**src/rtl/icache_pkg.sv**
```systemverilog
// Shared constants and types for the direct-mapped instruction cache.
// Holds line geometry, the NOP returned when no instruction is delivered, and FSM states.
package icache_pkg;

    localparam int LINE_BYTES = 16;
    localparam int OFFSET_W   = 2;

    localparam logic [31:0] NOP = 32'h0000_0013;

    typedef enum logic [1:0] {
        IDLE,
        MISS,
        REFILL
    } state_t;

endpackage

```
**src/rtl/icache_line_array.sv**
```systemverilog
// Data + tag storage for the cache: one asynchronous read port, one synchronous write port.
// Ports: clk; we/widx/wtag/wdata write a whole line; ridx selects rtag/rdata combinationally.
module icache_line_array #(
    parameter int LINES  = 8,
    parameter int IDX_W  = $clog2(LINES),
    parameter int TAG_W  = 25,
    parameter int DATA_W = 128
) (
    input  logic              clk,
    input  logic              we,
    input  logic [IDX_W-1:0]  widx,
    input  logic [TAG_W-1:0]  wtag,
    input  logic [DATA_W-1:0] wdata,
    input  logic [IDX_W-1:0]  ridx,
    output logic [TAG_W-1:0]  rtag,
    output logic [DATA_W-1:0] rdata
);

    logic [DATA_W-1:0] data_q [LINES];
    logic [TAG_W-1:0]  tag_q  [LINES];

    always_ff @(posedge clk) begin
        if (we) begin
            data_q[widx] <= wdata;
            tag_q[widx]  <= wtag;
        end
    end

    assign rtag  = tag_q[ridx];
    assign rdata = data_q[ridx];

endmodule

```
**src/rtl/icache.sv**
```systemverilog
// Direct-mapped instruction cache with zero-latency hits and single-beat ROM refill.
// Ports: IF request/address/jump in, hit/ready/inst out; ROM req/addr out, ready/data in.
module icache
    import icache_pkg::*;
#(
    parameter int LINES = 8,
    parameter int WORDS = 4
) (
    input  logic                  clk,
    input  logic                  rst,
    input  logic                  if_req_Icache_i,
    input  logic [31:0]           if_addr_i,
    input  logic                  if_jump_Icache_i,
    output logic                  Icache_hit_o,
    output logic                  Icache_ready_o,
    output logic [31:0]           Icache_inst_o,
    output logic                  rom_req_o,
    output logic [31:0]           rom_addr_o,
    input  logic                  rom_ready_i,
    input  logic [32*WORDS-1:0]   rom_data_i
);

    localparam int IDX_W  = $clog2(LINES);
    localparam int IDX_LO = 2 + OFFSET_W;
    localparam int TAG_LO = IDX_LO + IDX_W;
    localparam int TAG_W  = 32 - TAG_LO;

    state_t               state_q;
    state_t               state_d;
    logic [LINES-1:0]     valid_q;
    logic                 drop_q;
    logic                 rdy_prev_q;
    logic [31:2]          addr_q;

    logic [IDX_W-1:0]     req_idx;
    logic [TAG_W-1:0]     req_tag;
    logic [IDX_W-1:0]     miss_idx;
    logic [IDX_W-1:0]     ridx;
    logic [OFFSET_W-1:0]  roff;
    logic [TAG_W-1:0]     rtag;
    logic [32*WORDS-1:0]  rdata;
    logic [31:0]          word;
    logic                 rom_edge;
    logic                 fill;
    logic                 unused_addr_bits;

    assign unused_addr_bits = ^if_addr_i[1:0];

    assign req_idx  = if_addr_i[TAG_LO-1:IDX_LO];
    assign req_tag  = if_addr_i[31:TAG_LO];
    assign miss_idx = addr_q[TAG_LO-1:IDX_LO];

    // Lookups use the live address while idle; the refill cycle reads back the
    // line just written, at the latched miss address.
    assign ridx = (state_q == IDLE) ? req_idx : miss_idx;
    assign roff = (state_q == IDLE) ? if_addr_i[3:2] : addr_q[3:2];
    assign word = rdata[32*roff +: 32];

    // Only a rising edge of ROM ready completes a refill, so a held-high
    // ready cannot write the line twice.
    assign rom_edge = rom_ready_i & ~rdy_prev_q;
    assign fill     = (state_q == MISS) & rom_edge;

    icache_line_array #(
        .LINES  (LINES),
        .IDX_W  (IDX_W),
        .TAG_W  (TAG_W),
        .DATA_W (32*WORDS)
    ) u_array (
        .clk   (clk),
        .we    (fill),
        .widx  (miss_idx),
        .wtag  (addr_q[31:TAG_LO]),
        .wdata (rom_data_i),
        .ridx  (ridx),
        .rtag  (rtag),
        .rdata (rdata)
    );

    always_comb begin
        state_d        = state_q;
        Icache_hit_o   = 1'b0;
        Icache_ready_o = 1'b0;
        rom_req_o      = 1'b0;
        rom_addr_o     = 32'h0;
        unique case (state_q)
            IDLE: begin
                Icache_hit_o   = if_req_Icache_i & valid_q[ridx] &
                                 (rtag == req_tag);
                Icache_ready_o = Icache_hit_o;
                if (if_req_Icache_i && !Icache_hit_o) begin
                    state_d = MISS;
                end
            end
            MISS: begin
                rom_req_o  = 1'b1;
                rom_addr_o = {addr_q[31:4], 4'b0};
                if (rom_edge) begin
                    state_d = REFILL;
                end
            end
            REFILL: begin
                Icache_ready_o = ~drop_q & ~if_jump_Icache_i;
                state_d        = IDLE;
            end
            default: begin
                state_d = IDLE;
            end
        endcase
        Icache_inst_o = Icache_ready_o ? word : NOP;
    end

    always_ff @(posedge clk or posedge rst) begin
        if (rst) begin
            state_q    <= IDLE;
            valid_q    <= '0;
            drop_q     <= 1'b0;
            rdy_prev_q <= 1'b0;
            addr_q     <= '0;
        end else begin
            state_q    <= state_d;
            rdy_prev_q <= rom_ready_i;
            if (state_q == IDLE && state_d == MISS) begin
                addr_q <= if_addr_i[31:2];
            end
            if (fill) begin
                valid_q[miss_idx] <= 1'b1;
            end
            if (state_d == IDLE) begin
                drop_q <= 1'b0;
            end else if (state_q == MISS && if_jump_Icache_i) begin
                drop_q <= 1'b1;
            end
        end
    end

endmodule

```
**config.mk**
```make
export PLATFORM = ihp-sg13g2
export DESIGN_NAME = icache
export DESIGN_NICKNAME = d
export VERILOG_FILES = /design/src/rtl/icache_pkg.sv /design/src/rtl/icache_line_array.sv /design/src/rtl/icache.sv
export SDC_FILE = /design/constraint.sdc
export NUM_CORES = 1
export LEC_CHECK = 0
export BUFFER_PORTS_ARGS = -buffer_cell sg13g2_buf_1
export CAP_MARGIN = 20
export CORE_UTILIZATION = 55
export DETAILED_ROUTE_END_ITERATION = 8
export GPL_TIMING_DRIVEN = 1
export PLACE_DENSITY = 0.75
export SLEW_MARGIN = 20
export SYNTH_ARGS = -nofsm -noshare
export SYNTH_HDL_FRONTEND = slang
export SYNTH_SLANG_ARGS = --single-unit
```
**constraint.sdc**
```tcl
create_clock -name clk -period 4.5 [get_ports clk]
set_input_delay 1.125 -clock clk [delete_from_list [all_inputs] [get_ports clk]]
set_output_delay 1.125 -clock clk [all_outputs]
set_load 0.01 [all_outputs]
```
==> metrics, run 1 <==
CTS tree built; Sw Ratio 22.26%; CTS Hold Bufs 0; number of global-route vias before repair 38550; Die ar. 0.2295 mm²; drt pass-1 iters 5; PortBufs 225; Vias 35390; total grt overflow 0; combinational share of power 27.5%; nature of the critical path endpoint primary output; cells along the critical path buf_1 -> buf_8 -> nor4_1 -> a21oi_1 -> buf_8 -> buf_1 -> nor3_1 -> nor4_1 -> xnor2_1 -> nand4_1 -> nor4_2 -> a21oi_2 -> buf_8 -> buf_8 -> a21oi_1 -> buf_2 -> buf_8; FF-to-FF setup slack 1.56 ns; synth warn 1; Layout area overhead 19.47%; initial antenna violation count 6; GP Congestion 0.4992; Max-slew headroom 57.98%; Final Hold Viols 0; Iter 0 DRT Violations 1858; sequential share of power 50.9%; Worst Path Required 3.38 ns; TritonCTS Buffers 208; detail-routed via count per cell 6.120; finished layout cell area 0.1296 mm²; Clk pwr share 21.5%; CP peak stage delay 0.27 ns; Post-synth top flop dfrbpq_1; Post-Place Cells 5569; Critical Path Fanout Max 8; Num Clock Sinks 1266; multi-input logic area 0.04247 mm²; Clock transition at path regs 0.02 ns; CP bufs+invs 8; Worst-Margin Slew 1.054 ns; Worst Setup Path Type in -> out; Setup violations, final 0; CP Launch Type input pin; Min-Delay Path Class reg -> reg; pins over their fanout limit 1; Initial Util 55.29%; CP max-delay cell nor4_1; Tapcells 0; Fin Clk Skew 0.01374 ns; Pwr per Cell Area 364.6 mW/mm²; Max H-tree Level 5; filler cell count 8336; WL Metal3 88900 µm; status finished with violations; DRC 0; period utilisation layout 97.88%; pin count of the biggest net entering global routing 17; Sequential Area 0.06202 mm²; Unique masters post-synth 31; Root Driver buf_16; Power, Total 0.04723 W; fin crit period 4.405 ns; fin. max-slew vios 0; # rows 117; Leakage 5183 nW; Metal4 routed WL 4921 µm; ant diodes 0; mapped cell area 0.1084 mm²; VDD IR max 6.628 mV; synth top area cells dfrbpq_1 (57%), mux2_1 (22%), mux4_1 (12%); commonest cells in the netlist mux2_1 (1305), dfrbpq_1 (1266), buf_1 (362); Antenna Nets Post-Route 0; top-area cell type share of the netlist area 57.19%; Finished Layout Cells 5783; Top-Level Pins 232; Top Family by Delay on Critical Path buffers and inverters; Internal 0.03672 W; sequential fraction of the synthesis area 57.19%; clock latency on the worst-skew pair 0.42 ns; most common cell in the netlist mux2_1; area leader, netlist dfrbpq_1; die height 479.1 µm; core area 0.1962 mm²; Die Wd 479.1 µm; RSZ-0062 raised after global routing yes; failing checks fanout limit; Avg Cell Area, Syn 26.75 µm²; Psw 0.01051 W; WP data arrival 3.28 ns; Layout Nets 5948; Post-DP Area 0.1196 mm²; global-route usage over all layers 11.33%; share of layout cells above drive strength 1 6.969%; post-synthesis register bit count 1266; cell mode on critical path buf_8; Longest Clk Path Bufs 4; Post-Route WL 203100 µm; first-pass GRT wire length 303600 µm; Max Clk Rate 0.2270 GHz; DPL Wire Length 153600 µm; routed len/inst 35.12 µm; Max-Cap Viols 0; Cells after Synth 4054; WL Metal2 108900 µm
==> sequential cells by signal (all words and copies together), names as in the netlist <==
signal,count
valid_q,8
drop_q,1
state_q,2
u_array.tag_q,200
addr_q,30
u_array.data_q,1024
rdy_prev_q,1
==> final cells by class <==
| type | count | share of cell area (%) |
|---|---|---|
| repair buffers | 758 | 5.015 |
| multi-input cells | 2296 | 32.78 |
| flip-flops and latches | 1266 | 47.87 |
| inverters | 25 | 0.1050 |
| clock buffers | 210 | 7.352 |
| tie cells | 1228 | 6.879 |
==> final timing paths <==
check | cells after the start | start | to
max reg2reg | 15 | state_q[0]$_DFF_PP0_ | addr_q[9]$_DFFE_PP0P_
max | 17 | if_addr_i[4] | Icache_inst_o[19]
min in group asynchronous | 2 | rst | state_q[1]$_DFF_PP0_
min reg2reg | 1 | valid_q[7]$_DFFE_PP0P_ | valid_q[7]$_DFFE_PP0P_
min | 1 | valid_q[7]$_DFFE_PP0P_ | valid_q[7]$_DFFE_PP0P_
max in group asynchronous | 5 | rst | addr_q[3]$_DFFE_PP0P_
==> cell usage in the layout (no fill, tap or decap), types with 44 or more instances in the layout <==
cell         n
mux2_1    1303
and2_1      44
buf_2       92
tiehi     1224
dfrbpq_1  1265
buf_1      607
mux4_1     330
buf_16     213
a21oi_1    123
nand2_1    170
nand2b_1   115
nor3_1      56
==> power groups by stage <==
| stage | registers [W] | logic (W) | clock network, W |
|---|---|---|---|
| after floorplan | 0.0234 | 0.00995 | 0 |
| after global placement | 0.0240 | 0.0127 | 0 |
| after detailed placement | 0.0242 | 0.0128 | 0 |
| after CTS | 0.0241 | 0.0129 | 0.0102 |
| after global routing | 0.0244 | 0.0139 | 0.0106 |
| final | 0.0241 | 0.0130 | 0.0102 |
==> metal layers <==
layer | track usage, % | vias to the layer above | part of all wire [%]
Metal5 | 0.04734 | - | 0.16
Metal4 | 0.2582 | 20 | 2.4
Metal3 | 18.16 | 588 | 44
Metal1 | - | 18320 | -
Metal2 | 27.67 | 16460 | 54
==> cells by family (layout without fill, tap and decap cells) <==
logic type / count (synthesis) / count (layout) / synth area share [%]
multiplexers: 1635 / 1635 / 33.43
buffers and inverters: 490 / 993 / 3.836
other: 2 / 1228 / 0.01338
XOR/XNOR: 24 / 24 / 0.3212
AND/OR/NAND/NOR: 472 / 472 / 3.766
AO/OA/AOI/OAI: 165 / 165 / 1.447
flip-flops: 1266 / 1266 / 57.19
==> stage by stage <==
stage | setup TNS (ns) | worst slack (ns) | util, % | hold slack (ns)
finish | 0 | 0.09550 | 66.05 | 0.2825
detailed placement | 0 | 0.01561 | 60.95 | 0.2801
CTS | 0 | 0.003322 | 65.81 | 0.2868
floorplan | 0 | 0.6984 | - | 0.2625
global placement | -0.01442 | -0.006533 | 60.95 | 0.2751
global route | -0.3191 | -0.05439 | 66.05 | 0.2914
==> worst register-to-register path, delay by kind of cell (launching register included) <==
kind	cells	stage delay, ns
xor gates and xnor gates	1	0.20
AOI/OAI and AO/OA	2	0.27
DFF	1	0.21
and+or+nand+nor	5	0.96
buffers and inverters	6	1.00
muxes	1	0.18
==> timing repair <==
item	4_1_cts	5_1_grt
resized for setup	1	77
endpoints found under the setup margin	1	33
pin swaps	0	13
setup buffers	0	4
(Power assumes the default switching activity.)
==> run 2: changes to the inputs <==
--- a/config.mk
+++ b/config.mk
@@ -5,7 +5,7 @@
 export SDC_FILE = /design/constraint.sdc
 export NUM_CORES = 1
 export LEC_CHECK = 0
-export BUFFER_PORTS_ARGS = -buffer_cell sg13g2_buf_1
+export BUFFER_PORTS_ARGS = -buffer_cell sg13g2_buf_2
 export CAP_MARGIN = 20
 export CORE_UTILIZATION = 55
 export DETAILED_ROUTE_END_ITERATION = 8
==> metrics, run 2 (synthesis gave the netlist of run 1 again) <==
status finished with violations; failing checks fanout limit; Die Wd 479.1 µm; Root Driver buf_16; share of layout cells above drive strength 1 10.29%; Max H-tree Level 5; initial antenna violation count 1; die height 479.1 µm; Min-Delay Path Class reg -> reg; WP data arrival 3.28 ns; Metal2 usage 27.58%; Num Clock Sinks 1266; drt pass-1 iters 5; Tapcells 0; number of global-route vias before repair 38240; Die ar. 0.2295 mm²; Post-Route WL 202600 µm; core area 0.1962 mm²; Largest Register u_array.data_q; Clock transition at path regs 0.02 ns; Fin Clk Skew 0.01700 ns; Top-Level Pins 232; Final Hold Viols 0; Vias 35070; GP Congestion 0.5149; DPL Wire Length 153500 µm; Max Clk Rate 0.2273 GHz; global-route usage over all layers 11.24%; Leakage 5177 nW; most common cell after layout, fill and taps aside mux2_1; first-pass GRT wire length 301400 µm; top flop regs u_array.data_q: 1024 flops, u_array.tag_q: 200 flops, addr_q: 30 flops; CP Launch Type input pin; clock latency on the worst-skew pair 0.42 ns; Setup violations, final 0; routed len/inst 35.11 µm; fin crit period 4.400 ns; fin. max-slew vios 0; final core utilization 65.96%; period utilisation layout 97.79%; Power, Total 0.04721 W; cells along the critical path buf_2 -> buf_8 -> buf_8 -> buf_1 -> nand2b_1 -> a21oi_1 -> nor3_1 -> nor4_2 -> xnor2_1 -> nand4_1 -> nor4_2 -> a21oi_2 -> buf_8 -> buf_2 -> a21oi_1 -> buf_2; Worst Path Required 3.38 ns; Hold WS 0.2796 ns; Critical Path Fanout Max 8; GRT Metal4 Usage 0.1788%; most frequent cells in the layout mux2_1 (1305), dfrbpq_1 (1266), tiehi (1224); total grt overflow 0; setup_tns 0 ns; Worst-Margin Slew 0.6607 ns; RSZ-0062 raised after global routing yes; VDD IR max 11.86 mV; Max-Cap Viols 0; slack of the critical path 0.09966 ns; TritonCTS Buffers 208; pin count of the biggest net entering global routing 17; CP max-delay cell nor4_2; CTS Hold Bufs 0; Antenna Nets Post-Route 0; Pwr per Cell Area 364.9 mW/mm²; Layout Nets 5935; dpl ws -0.02452 ns; CP peak stage delay 0.26 ns; DRC 0; detail-routed via count per cell 6.077; CTS tree built; Layout area overhead 19.31%; # rows 117; GRT Max-Usage Layer Metal2; nature of the critical path endpoint primary output; pins over their fanout limit 1; Iter 0 DRT Violations 1803; max reg flops 1024; Worst Setup Path Type in -> out; grt Metal3 use 18.03%; PortBufs 225; Initial Util 55.29%; Max-slew headroom 73.65%; Longest Clk Path Bufs 4
-- run 2: per-stage QoR --
| step | cells | cell area, µm² |
|---|---|---|
| floorplan | 5280 | 117300 |
| global placement | 5552 | 119700 |
| detailed placement | 5552 | 119700 |
| CTS | 5762 | 129200 |
| global route | 5770 | 129400 |
| finish | 5771 | 129400 |
-- run 2: what timing repair did --
item | CTS | global route
endpoints found under the setup margin | 2 | 33
setup buffers | 0 | 8
gates resized for setup | 1 | 19
pin swaps | 0 | 9
-- run 2: per-layer routing --
| metal | wire length (µm) | share of wire, % |
|---|---|---|
| Metal4 | 4081 | 2.0 |
| Metal2 | 109100 | 54 |
| Metal5 | 46 | 0.023 |
| Metal3 | 89390 | 44 |
-- run 2: path summary, 6_finish.rpt --
| check | slack [ns] | depth (start not counted) | endpoint | startpoint |
|---|---|---|---|---|
| min in group asynchronous | 0.99 | 2 | drop_q$_DFFE_PP0P_ | rst |
| max | 0.1 | 16 | Icache_inst_o[15] | if_addr_i[5] |
| min reg2reg | 0.28 | 1 | valid_q[3]$_DFFE_PP0P_ | valid_q[3]$_DFFE_PP0P_ |
| max reg2reg | 1.37 | 16 | addr_q[3]$_DFFE_PP0P_ | state_q[0]$_DFF_PP0_ |
| max in group asynchronous | 2.83 | 4 | addr_q[3]$_DFFE_PP0P_ | rst |
| min | 0.28 | 1 | valid_q[3]$_DFFE_PP0P_ | valid_q[3]$_DFFE_PP0P_ |
-- run 2: critical path: cells and delay by family --
kind | cells | cell delay [ns]
simple gates | 5 | 0.82
buf+inv | 7 | 0.79
xor+xnor | 1 | 0.16
compound gates | 3 | 0.36
-- run 2: layout make-up --
class,instances,area [µm²]
clock buffer,210,9526
multi-input combinational,2296,42320
tie,1228,8912
inverter,25,136.1
antenna,1,5.443
fill,8403,66760
sequential,1266,62020
timing repair buffer,745,6465
-- run 2: report_power, final --
part / total, W / internal (W) / switching (W)
Clock: 0.0102 / 0.00679 / 0.00340
Sequential: 0.0241 / 0.0222 / 0.00183
Combinational: 0.0130 / 0.00767 / 0.00530
Total: 0.0472 / 0.0367 / 0.0105
==> run 3: changes to the inputs <==
==> constraint.sdc (replaced) <==
create_clock -name clk -period 5.35 [get_ports clk]
set_input_delay 1.3375 -clock clk [delete_from_list [all_inputs] [get_ports clk]]
set_output_delay 1.3375 -clock clk [all_outputs]
set_load 0.01 [all_outputs]
==> metrics, run 3 (synthesis gave the netlist of run 1 again) <==
status finished with violations; failing checks fanout limit; max reg flops 1024; fin crit period 5.118 ns; Psw 0.008833 W; most frequent cells in the layout mux2_1 (1305), dfrbpq_1 (1266), tiehi (1224); Fin Clk Skew 0.01241 ns; Internal 0.03073 W; fin. max-slew vios 0; Worst Path Required 4.01 ns; Pwr per Cell Area 306.9 mW/mm²; VDD IR max 4.921 mV; Min-Delay Path Class reg -> reg; pin count of the biggest net entering global routing 17; # rows 117; pins over their fanout limit 1; first-pass GRT wire length 303300 µm; nature of the critical path endpoint primary output; detail-routed via count per cell 6.107; CP bufs+invs 7; Vias 35150; sequential share of power 51.1%; Critical Path Fanout Max 8; Longest Clk Path Bufs 4; initial antenna violation count 1; total grt overflow 0; RSZ-0062 raised after global routing yes; most common cell after layout, fill and taps aside mux2_1; share of layout cells above drive strength 1 9.228%; Post-Route WL 203700 µm; CP peak stage delay 0.29 ns; period utilisation layout 95.67%; Setup violations, final 0; Initial Util 55.29%; Top Family by Delay on Critical Path buffers and inverters; Worst Setup Path Type in -> out; final core utilization 65.73%; routed len/inst 35.39 µm; Layout area overhead 18.88%; Tapcells 0; cells along the critical path buf_2 -> buf_2 -> buf_1 -> buf_1 -> nand2_1 -> a21oi_1 -> nor3_1 -> nor4_2 -> xnor2_1 -> nand4_1 -> nor4_1 -> a21oi_1 -> buf_8 -> buf_1 -> a21oi_1 -> buf_2; CTS tree built; Iter 0 DRT Violations 1966; CTS Hold Bufs 0; Max H-tree Level 5; filler cell count 8454; CP Launch Type input pin; Leakage 5193 nW; Clock transition at path regs 0.03 ns; Final Hold Viols 0; Num Clock Sinks 1266; combinational share of power 27.2%; Sw Ratio 22.32%; TritonCTS Buffers 208; Max-slew headroom 53.93%; Die ar. 0.2295 mm²; Largest Register u_array.data_q; CP max-delay cell xnor2_1; Antenna Nets Post-Route 0; DPL Wire Length 153700 µm; Max-Cap Viols 0; DRC 0; PortBufs 225; drt pass-1 iters 5; global-route usage over all layers 11.32%; WP data arrival 3.78 ns; Hold WS 0.2890 ns; number of global-route vias before repair 38380; die height 479.1 µm; Root Driver buf_16; Layout Nets 5919; clock latency on the worst-skew pair 0.42 ns; Max Clk Rate 0.1954 GHz; Top-Level Pins 232; Die Wd 479.1 µm; Clk pwr share 21.7%; core area 0.1962 mm²; GP Congestion 0.5151; Worst-Margin Slew 1.155 ns; top flop regs u_array.data_q: 1024 flops, u_array.tag_q: 200 flops, addr_q: 30 flops
-- run 3: changes by cell type in the layout (fill, tap and decap cells not counted), sizes merged --
| cell | previous run | this run |
|---|---|---|
| buf | 955 | 939 |
-- run 3: what timing repair did --
item	CTS	global route
setup endpoints to repair	0	15
resized for setup	0	2
setup buffers	0	1
-- run 3: layer usage --
layer	share of wire (%)	track usage (%)	routed length, µm
Metal5	0.00098	0	2
Metal4	2.0	0.2022	4130
Metal3	44	18.16	89280
Metal2	54	27.74	110300
-- run 3: worst paths after layout --
check / from / cells after the start / slack [ns] / endpoint
max in group asynchronous: rst / 5 / 3.36 / valid_q[4]$_DFFE_PP0P_
max reg2reg: state_q[0]$_DFF_PP0_ / 14 / 2.20 / addr_q[16]$_DFFE_PP0P_
min in group asynchronous: rst / 2 / 1.28 / addr_q[24]$_DFFE_PP0P_
max: if_addr_i[5] / 16 / 0.23 / Icache_inst_o[13]
min: valid_q[7]$_DFFE_PP0P_ / 1 / 0.29 / valid_q[7]$_DFFE_PP0P_
min reg2reg: valid_q[7]$_DFFE_PP0P_ / 1 / 0.29 / valid_q[7]$_DFFE_PP0P_
-- run 3: area by class of cell --
| cell class | count | area [µm²] | area share, % |
|---|---|---|---|
| diodes | 1 | 5.443 | 0.004222 |
| repair buffers | 729 | 6064 | 4.703 |
| tie cells | 1228 | 8912 | 6.913 |
| clock buffers | 210 | 9526 | 7.389 |
| inverters | 25 | 136.1 | 0.1056 |
| multi-input cells | 2296 | 42260 | 32.78 |
| flip-flops and latches | 1266 | 62020 | 48.11 |
-- run 3: through the flow --
stage	instances	power, W	setup WS, ns	area, µm²	TNS [ns]
2_1_floorplan	5280	0.02805	1.123	117300	0
3_3_place_gp	5543	0.03070	0.2055	119400	0
3_5_place_dp	5543	0.03101	0.1776	119400	0
4_1_cts	5753	0.03963	0.1769	128900	0
5_1_grt	5755	0.04104	-0.002469	128900	-0.002469
6_report	5755	0.03957	0.2316	128900	0
-- run 3: power groups by stage --
stage | clock network, W | registers (W) | logic (W)
after floorplan | 0 | 0.0197 | 0.00837
after global placement | 0 | 0.0202 | 0.0105
after detailed placement | 0 | 0.0203 | 0.0107
after CTS | 0.00861 | 0.0203 | 0.0108
after global routing | 0.00897 | 0.0206 | 0.0115
final | 0.00859 | 0.0202 | 0.0107
